### src/rtl/ssp_receiver.sv
// SSP frame receiver: samples the peer's serial clock/sync/data in the
// pclk domain, assembles MSB-first words and pushes them into the RX FIFO.
// Reports overruns (sticky) and mid-word sync framing errors (pulse).
module ssp_receiver #(
    parameter int DATA_WIDTH = 8
) (
    input  logic                  pclk,
    input  logic                  clear,
    input  logic                  sspclkin,
    input  logic                  sspfssin,
    input  logic                  ssprxd,
    input  logic                  rxfifoint,
    output logic                  rxfifowrite,
    output logic [DATA_WIDTH-1:0] rxdata,
    output logic                  rxoverrun,
    output logic                  rxframeerr,
    output logic                  rxbusy
);

    localparam int               CW   = $clog2(DATA_WIDTH);
    localparam logic [CW-1:0]    LAST = CW'(DATA_WIDTH - 1);

    typedef enum logic {
        IDLE  = 1'b0,
        SHIFT = 1'b1
    } state_t;

    state_t                  state;
    state_t                  state_nxt;
    logic [CW-1:0]           bitcnt;
    logic [CW-1:0]           bitcnt_nxt;
    // The shift register only keeps DATA_WIDTH-1 bits: the final bit is
    // taken straight from ssprxd when the word completes.
    logic [DATA_WIDTH-2:0]   sr;
    logic [DATA_WIDTH-2:0]   sr_nxt;
    logic [DATA_WIDTH-1:0]   word;
    logic                    clk_q;
    logic                    fall;
    logic                    write_nxt;
    logic                    overrun_set;
    logic                    frameerr_nxt;

    // Falling edge of the sampled serial clock; clk_q resets low so no
    // spurious edge appears when reset is released.
    assign fall = clk_q & ~sspclkin;
    assign word = {sr, ssprxd};

    // Next-state, bit counter, shift register and event decode.
    always_comb begin
        state_nxt    = state;
        bitcnt_nxt   = bitcnt;
        sr_nxt       = sr;
        write_nxt    = 1'b0;
        overrun_set  = 1'b0;
        frameerr_nxt = 1'b0;
        case (state)
            IDLE: begin
                if (fall && sspfssin) begin
                    state_nxt  = SHIFT;
                    bitcnt_nxt = '0;
                end else begin
                    state_nxt  = IDLE;
                end
            end
            SHIFT: begin
                if (fall) begin
                    if (bitcnt == LAST) begin
                        // Word complete; a sync on this same edge starts the
                        // next frame without a gap.
                        sr_nxt     = word[DATA_WIDTH-2:0];
                        bitcnt_nxt = '0;
                        if (rxfifoint) begin
                            overrun_set = 1'b1;
                        end else begin
                            write_nxt   = 1'b1;
                        end
                        if (sspfssin) begin
                            state_nxt = SHIFT;
                        end else begin
                            state_nxt = IDLE;
                        end
                    end else if (sspfssin) begin
                        // Mid-word sync: drop the partial word and restart
                        // without shifting this bit in.
                        frameerr_nxt = 1'b1;
                        bitcnt_nxt   = '0;
                        sr_nxt       = '0;
                    end else begin
                        sr_nxt     = word[DATA_WIDTH-2:0];
                        bitcnt_nxt = bitcnt + CW'(1);
                    end
                end else begin
                    state_nxt = SHIFT;
                end
            end
            default: begin
                state_nxt  = IDLE;
                bitcnt_nxt = '0;
            end
        endcase
    end

    // State, datapath and registered outputs.
    always_ff @(posedge pclk or posedge clear) begin
        if (clear) begin
            state       <= IDLE;
            bitcnt      <= '0;
            sr          <= '0;
            clk_q       <= 1'b0;
            rxfifowrite <= 1'b0;
            rxdata      <= '0;
            rxoverrun   <= 1'b0;
            rxframeerr  <= 1'b0;
            rxbusy      <= 1'b0;
        end else begin
            state       <= state_nxt;
            bitcnt      <= bitcnt_nxt;
            sr          <= sr_nxt;
            clk_q       <= sspclkin;
            rxfifowrite <= write_nxt;
            rxdata      <= write_nxt ? word : rxdata;
            rxoverrun   <= rxoverrun | overrun_set;
            rxframeerr  <= frameerr_nxt;
            rxbusy      <= (state_nxt == SHIFT);
        end
    end

endmodule

### config.mk
export PLATFORM = ihp-sg13g2
export DESIGN_NAME = ssp_receiver
export DESIGN_NICKNAME = d
export VERILOG_FILES = /design/src/rtl/ssp_receiver.sv
export SDC_FILE = /design/constraint.sdc
export NUM_CORES = 1
export LEC_CHECK = 0
export BUFFER_PORTS_ARGS = -buffer_cell sg13g2_buf_2
export CAP_MARGIN = 20
export CORE_AREA = 20 20 83 86
export DETAILED_ROUTE_END_ITERATION = 10
export DIE_AREA = 0 0 103 106
export HOLD_SLACK_MARGIN = 0.06
export PLACE_DENSITY = 0.83
export SYNTH_ARGS = -nofsm -noshare
export SYNTH_HDL_FRONTEND = slang
export SYNTH_SLANG_ARGS = --single-unit
### constraint.sdc
create_clock -name pclk -period 0.9 [get_ports pclk]
set_input_delay 0 -clock pclk [delete_from_list [all_inputs] [get_ports pclk]]
set_output_delay 0 -clock pclk [all_outputs]
set_load 0.02 [all_outputs]
==> qor.yml, run 1 <==
status:
  status: "finished with violations"
  violations: "negative setup slack"
setup_path:
  cp_max_fo: 5
  worstPathRequired_ns: 0.99
  cp_slowest_cell: "dfrbpq_1"
  cp_top_family: "simple AND/OR/NAND/NOR gates"
  cpPeakStageDelay_ns: 0.21
  crit_arrival_ns: 1.02
  cp-end-kind: "flip-flop"
  worstSetupPathType: "flip-flop to flip-flop"
  cp-start-kind: "flip-flop"
  path_buf_inv: 2
  cp_cell_sequence: "nand3b_1 > buf_2 > buf_1 > nor4_1 > a21o_1"
synthesis:
  synthTopCellsByArea: "dfrbpq_1 (63%), mux2_1 (8.1%), o21ai_1 (5.5%)"
  syn_area_um2: 1800
  yosysSeqAreaShare_pct: 62.6
  synth_xor_area_share_pct: 0
  syn_inst: 88
  synth_area_leader_cell: "dfrbpq_1"
  ys_seq_elements: 23
  synth_comb_area_leader: "simple AND/OR/NAND/NOR gates"
  avgSynthCellArea_um2: 20.5
  ys.flop_type: "dfrbpq_1"
  synthTopCellsByCount: "dfrbpq_1 (23), o21ai_1 (11), inv_1 (9), nand2_1 (9), mux2_1 (8)"
  yosys_warnings: 1
  synth.most_common_cell: "dfrbpq_1"
  synth-simple-area-share_pct: 14.5
  synth_cell_types: 19
  yosysTopAreaCellShare_pct: 62.6
  muxShareOfSynthArea_pct: 8.06
  synth_compound_area_share_pct: 8.17
  synth_fp_nets: 94
placement:
  io_buffer_count: 17
  globalplace.congestion: 0.493
  post-place-ws_ns: -0.0236
  dp_hpwl_um: 2170
sta:
  skew_ns: 0.0105
  max_freq_ghz: 1.08
  final_hold_viol_count: 0
  setup_viol: 9
  relSlewSlack_pct: 93.4
  rsz0062_at_grt: "yes"
  drv_fanout: 0
  finalCriticalPeriod_ns: 0.928
  setup_slack_ns: -0.0276
  period_share_pct: 103
  worst_pin_slew_ns: 0.166
  slew_violations: 0
global_route:
  antenna_found_initial: 0
  grt_pass1_vias: 712
  overflow: 0
  grt_use_total_pct: 3.81
  grt_pass1_wl_um: 4360
  grt_max_degree: 9
route:
  via_per_inst: 5.59
  num_vias: 710
  post-route-drc-count: 0
  wl_um: 2870
  wl_per_cell_um: 22.6
  first_pass_iters: 4
  drt_iter0_drc: 45
  antenna_left: 0
clock_network:
  numCtsBuffers: 5
  clk_latency_ns: 0.20
  clk_pin_slew_ns: 0.07
  cts_sinks: 23
  clock-root-buffer: "buf_2"
  cts_max_level: 2
  clock_path_buffers: 2
  cts_tree: "done"
floorplanning:
  core-area_um2: 3770
  die-area_um2: 10900
  placementRows: 16
  die_y_um: 106
  start_util_pct: 47.7
  dieWidth_um: 103
  ios: 18
  num_tap_cells: 0
power:
  p_leak_nw: 115
  powerDensity_nw_per_um2: 870
  pwr-share-comb_pct: 6.5
  clockPowerShare_pct: 17.2
  ir_worst_vdd_uv: 3600
  power_frac_seq_pct: 76.3
  switching_share_pct: 15.4
  netSwitchingPower_uw: 288
  p_int_mw: 1.59
cells_and_area:
  syn_to_final_growth_pct: 19.8
  antenna_cells: 0
  drive_gt1_share_pct: 26.0
  utilization_pct: 57.1
  fin_nets: 134
hold_path:
  worstHoldPathType: "input port to asynchronous set/reset pin"
job:
  max_cap_violations: 0
-- metal layers --
metal   up-vias  wire length (µm)  global-route usage (%)
Metal4        0                80                       0
Metal1      386                 -                       -
Metal3       23              1240                    6.16
Metal2      301              1550                    9.56
Metal5        -                 0                       0
-- power groups by stage --
stage	logic [mW]	registers (mW)	clock network, mW
3_3_place_gp	0.0987	1.46	0
2_1_floorplan	0.0626	1.46	0
3_5_place_dp	0.105	1.46	0
4_1_cts	0.119	1.43	0.330
5_1_grt	0.136	1.43	0.363
6_report	0.122	1.43	0.322
-- cell families (layout without fill, tap and decap cells) --
family	count (synthesis)	count (layout)
and+or+nand+nor	29	29
DFF	23	23
AOI/OAI and AO/OA	15	15
buffers and inverters	13	52
muxes	8	8
-- registers in the layout (all words and copies together) (netlist names) --
register     cells
rxframeerr       1
bitcnt           3
rxdata           8
sr               7
rxoverrun        1
rxfifowrite      1
clk_q            1
state            1
-- metrics by stage --
stage | TNS (ns) | area (µm²) | total power, mW | hold WS (ns) | cells
final | -0.180 | 2160 | 1.88 | 0.0970 | 127
after global routing | -0.675 | 2160 | 1.93 | 0.0884 | 127
after CTS | -0.283 | 2140 | 1.88 | 0.101 | 127
after detailed placement | -0.162 | 2000 | 1.56 | 0.112 | 115
after global placement | 0 | 2000 | 1.55 | 0.106 | 115
after floorplan | 0 | 1800 | 1.53 | 0.0322 | 88
-- cell usage in the layout, fill, tap and decap left out, drive strengths merged, types with 2 or more instances in the layout --
master,instances
a21o,3
nand2b,3
o21ai,11
dlygate4sd3,4
buf,38
nand3,3
dfrbpq,23
nand2,9
inv,10
mux2,8
nand3b,2
or2,7
-- repair_timing --
action	4_1_cts	5_1_grt
endpoints found under the hold margin	7	0
hold buffers	4	0
gates resized for setup	4	4
endpoints found under the setup margin	15	17
setup buffers	2	1
pin swaps	2	2
-- path summary, 6_finish.rpt --
check	start	depth (start not counted)	endpoint	slack, ns
min in group pclk	sspclkin	4	bitcnt[1]	0.14
max in group asynchronous	clear	3	sr[3]	0.59
worst max-delay path	clk_q	5	bitcnt[2]	-0.03
worst max register to register	clk_q	5	bitcnt[2]	-0.03
worst min register to register	sr[6]	2	sr[6]	0.29
worst min-delay path	clear	2	rxoverrun	0.1
-- area by class of cell --
cell class                 instances  area [µm²]
sequential                        23        1130
clock buffer                       5        45.4
multi-input combinational         52         559
fill                             197        1620
clock inverter                     1        5.44
inverter                           9        49.0
timing repair buffer              37         368
Note: power is estimated with default switching activity, not from simulation.
==> inputs of run 2 (changes only) <==
- CTS_BUF_LIST: not set -> sg13g2_buf_4
==> qor.yml, run 2 (synthesized netlist as in run 1, its figures left out) <==
status:
  status: "finished with violations"
  violations: "negative setup slack"
floorplanning:
  start_util_pct: 47.7  # unchanged
  dieWidth_um: 103  # unchanged
  core-area_um2: 3770  # unchanged
  die_y_um: 106  # unchanged
  die-area_um2: 10900  # unchanged
  num_tap_cells: 0  # unchanged
  placementRows: 16  # unchanged
  ios: 18  # unchanged
setup_path:
  worstPathRequired_ns: 0.97  # -0.02 ns
  crit_arrival_ns: 0.98  # -0.04 ns
  cpPeakStageDelay_ns: 0.19  # -0.02 ns
  cp_top_family: "simple AND/OR/NAND/NOR gates"
  cp_cell_sequence: "nand3b_1 > nor3_2 > buf_2 > mux2_1"
  cp_max_fo: 2  # -3
  cp_slowest_cell: "dfrbpq_1"
  cp-end-kind: "flip-flop"
  path_buf_inv: 1  # -1
  cp-start-kind: "flip-flop"
  worstSetupPathType: "flip-flop to flip-flop"
clock_network:
  clk_pin_slew_ns: 0.05  # -0.02 ns
  numCtsBuffers: 5  # unchanged
  cts_max_level: 2  # unchanged
  cts_tree: "done"
  clock-root-buffer: "buf_4"
  clock_path_buffers: 2  # unchanged
  cts_sinks: 23  # unchanged
  clk_latency_ns: 0.19  # about the same
sta:
  skew_ns: 0.00485  # -0.00563 ns
  max_freq_ghz: 1.10  # +2.4%
  drv_fanout: 0  # unchanged
  finalCriticalPeriod_ns: 0.906  # -0.0218 ns
  slew_violations: 0  # unchanged
  period_share_pct: 101  # -2.4 points
  relSlewSlack_pct: 93.7  # +0.29 points
  setup_slack_ns: -0.00577  # +0.0218 ns
  whs_ns: 0.107  # +0.00994 ns
  worst_pin_slew_ns: 0.159  # -0.00734 ns
  setup_viol: 4  # -5
  rsz0062_at_grt: "yes"
  final_hold_viol_count: 0  # unchanged
cells_and_area:
  final_cell_mix: "buf_2 (23), dfrbpq_1 (22), o21ai_1 (11)"
  fin_nets: 133  # -0.75%
  nFillCells: 194  # -1.5%
  antenna_cells: 0  # unchanged
  layout_commonest_cell: "buf_2"
  reg_top3: "rxdata: 8 flops, sr: 7 flops, bitcnt: 3 flops"
  final_cells: 126  # -0.79%
  regMostFlops: "rxdata"
  drive_gt1_share_pct: 27.8  # +1.8 points
  syn_to_final_growth_pct: 22.4
  largest_register_ffs: 8  # unchanged
global_route:
  grt_pass1_vias: 712  # unchanged
  grt_max_degree: 9  # unchanged
  overflow: 0  # unchanged
  grt_use_total_pct: 3.78  # -0.029 points
  antenna_found_initial: 0  # unchanged
  grt_pass1_wl_um: 4370  # +0.16%
job:
  max_cap_violations: 0  # unchanged
route:
  first_pass_iters: 4  # unchanged
  wl_um: 2880  # +0.14%
  num_vias: 694  # -2.3%
  wl_per_cell_um: 22.8  # +0.93%
  antenna_left: 0  # unchanged
  via_per_inst: 5.51  # -1.5%
  drt_iter0_drc: 30  # -33%
  post-route-drc-count: 0  # unchanged
power:
  p_leak_nw: 113  # -1.4%
  ir_worst_vdd_uv: 3090  # -14%
  powerDensity_nw_per_um2: 901  # +3.6%
placement:
  dp_hpwl_um: 2170  # unchanged
  globalplace.congestion: 0.493  # unchanged
  place_inst: 115  # unchanged
  io_buffer_count: 17  # unchanged
hold_path:
  worstHoldPathType: "input port to asynchronous set/reset pin"
[run 2: metal layers]
metal,track usage [%],up-vias,wire length (µm)
Metal1,-,383,-
Metal2,9.52,294,1560
Metal3,6.09,17,1230
Metal4,0,0,78
Metal5,0,-,0
[run 2: metrics by stage]
stage / setup WS [ns] / total power, mW / utilization (%) / cell area (µm²) / TNS [ns]
after CTS: -0.0302 / 1.99 / 57.5 / 2170 / -0.210
after global routing: -0.0639 / 2.05 / 58.4 / 2200 / -0.635
after detailed placement: -0.0236 / 1.56 / 53.1 / 2000 / -0.162
after floorplan: 0.00176 / 1.53 / - / 1800 / 0
final: -0.00577 / 1.99 / 58.4 / 2200 / -0.0126
after global placement: 0.0385 / 1.55 / 53.1 / 2000 / 0
[run 2: worst paths after layout]
path                       slack (ns)  cells past startpoint         to  startpoint
min                              0.11                      2  rxoverrun       clear
min in group pclk                0.16                      4  bitcnt[1]    sspclkin
max                            -0.006                      4  rxdata[0]       clk_q
max in group asynchronous        0.59                      3      sr[3]       clear
min reg2reg                      0.29                      2      sr[6]       sr[6]
max reg2reg                    -0.006                      4  rxdata[0]       clk_q
[run 2: power by group]
group / internal, mW / total [mW] / switching [mW]
sequential: 1.43 / 1.44 / 0.0149
combinational: 0.0620 / 0.129 / 0.0672
clock: 0.208 / 0.415 / 0.207
[run 2: final cells by class]
class	count	area, µm²	area share (%)
multi-input cells	52	559	25.4
clock inverters	1	5.44	0.247
flip-flops and latches	23	1130	51.2
inverters	9	49.0	2.22
repair buffers	36	388	17.6
clock buffers	5	72.6	3.29
[run 2: timing repair]
action                                 in CTS  in global routing
pin swaps                                   2                  2
gates resized for setup                     4                  8
setup endpoints to repair                  14                 17
hold buffers                                4                  0
setup buffers                               2                  0
endpoints found under the hold margin       7                  0
==> inputs of run 3 (changes only) <==
- clock period: 0.9 -> 0.8 ns (I/O delays scaled with it)
==> qor.yml, run 3 (synthesized netlist as in run 1, its figures left out) <==
status:
  status: "finished with violations"
  violations: "negative setup slack"
clock_network:
  cts_max_level: 2  # unchanged
  clk_pin_slew_ns: 0.04  # about the same
  clock-root-buffer: "buf_4"
  clock_path_buffers: 2  # unchanged
  cts_tree: "done"
  clk_latency_ns: 0.19  # about the same
  numCtsBuffers: 5  # unchanged
  cts_sinks: 23  # unchanged
placement:
  io_buffer_count: 17  # unchanged
  dp_hpwl_um: 2160  # -0.28%
  globalplace.congestion: 0.503  # +1.9%
  place_area_um2: 2020  # +1.0%
  place_inst: 116  # +0.87%
sta:
  relSlewSlack_pct: 91.5  # -2.2 points
  setup_viol: 20  # +16
  setup_slack_ns: -0.109  # -0.103 ns
  drv_fanout: 0  # unchanged
  period_share_pct: 114  # +13 points
  finalCriticalPeriod_ns: 0.909  # +0.00295 ns
  worst_pin_slew_ns: 0.214  # +0.0551 ns
  final_hold_viol_count: 0  # unchanged
  whs_ns: 0.151  # +0.0439 ns
  rsz0062_at_grt: "yes"
  skew_ns: 0.00403  # -0.000829 ns
  max_freq_ghz: 1.10  # -0.32%
  setup-tns-final_ns: -1.47  # -1.46 ns
  slew_violations: 0  # unchanged
cells_and_area:
  drive_gt1_share_pct: 27.1  # -0.71 points
  final_cells: 133  # +5.6%
  final_cell_area_um2: 2300  # +4.4%
  antenna_cells: 0  # unchanged
  fin_nets: 139  # +4.5%
  reg_top3: "rxdata: 8 flops, sr: 7 flops, bitcnt: 3 flops"
  layout_commonest_cell: "dfrbpq_1"
  largest_register_ffs: 8  # unchanged
  nFillCells: 184  # -5.2%
  multi_input_area_um2: 570  # +1.9%
  final_cell_mix: "dfrbpq_1 (21), buf_2 (20), buf_1 (12)"
  regMostFlops: "rxdata"
  syn_to_final_growth_pct: 27.8
  regArea_um2: 1130  # +0.16%
setup_path:
  r2r_slack_ns: -0.11  # -0.10 ns
  cp_top_family: "simple AND/OR/NAND/NOR gates"
  cpPeakStageDelay_ns: 0.19  # about the same
  cp_slowest_cell: "dfrbpq_1"
  cp-end-kind: "flip-flop"
  worstPathRequired_ns: 0.87  # -0.10 ns
  cp_max_fo: 7  # +5
  timing.rr.start: "bitcnt[1]"
  cp_cell_sequence: "nand3_1 > nor3_2 > buf_8 > mux2_1"
  cp-start-kind: "flip-flop"
  ff2ff_path_depth: 4  # unchanged
  path_buf_inv: 1  # unchanged
  rr_endpoint: "rxdata[4]"
  crit_arrival_ns: 0.98  # about the same
  worstSetupPathType: "flip-flop to flip-flop"
route:
  first_pass_iters: 4  # unchanged
  wl_per_cell_um: 23.1  # +1.4%
  wl_um: 3080  # +7.0%
  via_per_inst: 5.50  # about the same
  antenna_left: 0  # unchanged
  metal4_wirelength_um: 77  # -1.3%
  wl_metal2_um: 1740  # +11%
  drt_iter0_drc: 25  # -17%
  wl_metal3_um: 1270  # +2.6%
  post-route-drc-count: 0  # unchanged
  num_vias: 732  # +5.5%
power:
  ir_worst_vdd_uv: 6940  # +130%
  powerDensity_nw_per_um2: 984  # +9.2%
  p_leak_nw: 109  # -3.8%
  power_mw: 2.26  # +14%
hold_path:
  worstHoldPathType: "input port to asynchronous set/reset pin"
floorplanning:
  ios: 18  # unchanged
  start_util_pct: 47.7  # unchanged
  die_y_um: 106  # unchanged
  core-area_um2: 3770  # unchanged
  dieWidth_um: 103  # unchanged
  placementRows: 16  # unchanged
  die-area_um2: 10900  # unchanged
  num_tap_cells: 0  # unchanged
job:
  max_cap_violations: 0  # unchanged
global_route:
  antenna_found_initial: 0  # unchanged
  grt_max_degree: 9  # unchanged
  grt_pass1_vias: 742  # +4.2%
  overflow: 0  # unchanged
  grt_pass1_wl_um: 4900  # +12%
  grt_use_total_pct: 4.23  # +0.45 points
==> run 3: cell types whose count changed in the layout (fill, tap and decap cells not counted), sizes merged <==
cell and change:
buf +5, dlygate4sd3 +1, inv +1
==> run 3: power by group <==
part	internal (mW)	switching, mW
Combinational	0.0831	0.0833
Sequential	1.61	0.0175
Clock	0.238	0.236
Total	1.93	0.337
==> run 3: timing repair <==
action,CTS,global route
endpoints found under the hold margin,7,0
setup buffers,5,0
setup endpoints to repair,18,22
resized for setup,9,1
gates cloned,0,0
pin swaps,4,0
hold buffers,5,0
==> run 3: metrics by stage <==
| stage | setup WS, ns | util [%] |
|---|---|---|
| final | -0.109 | 61.0 |
| after global placement | -0.0384 | 53.7 |
| after global routing | -0.170 | 61.0 |
| after CTS | -0.0859 | 60.6 |
| after detailed placement | -0.0957 | 53.7 |
| after floorplan | -0.0464 | - |
==> run 3: final cells by class <==
type                    count  share of cell area [%]
inverters                   9                    2.13
clock buffers               5                    3.15
repair buffers             42                    20.3
flip-flops and latches     23                    49.1
clock inverters             2                   0.473
multi-input cells          52                    24.8
==> run 3: how the worst max path moves through the flow <==
stage	startpoint	to	slack (ns)	cells after the start
3_3_place_gp	clk_q	rxdata[0]	-0.04	4
2_1_floorplan	state	rxdata[0]	-0.05	4
5_1_grt	state	rxdata[4]	-0.17	4
3_5_place_dp	clk_q	sr[2]	-0.1	5
4_1_cts	state	rxdata[4]	-0.09	4
6_report	bitcnt[1]	rxdata[4]	-0.11	4
==> run 3: routing by layer <==
layer	up-vias	global-route usage, %	share of wire (%)
Metal2	309	11.8	56
Metal4	0	0	2.5
Metal1	402	-	-
Metal3	21	5.99	41
Metal5	-	0	0
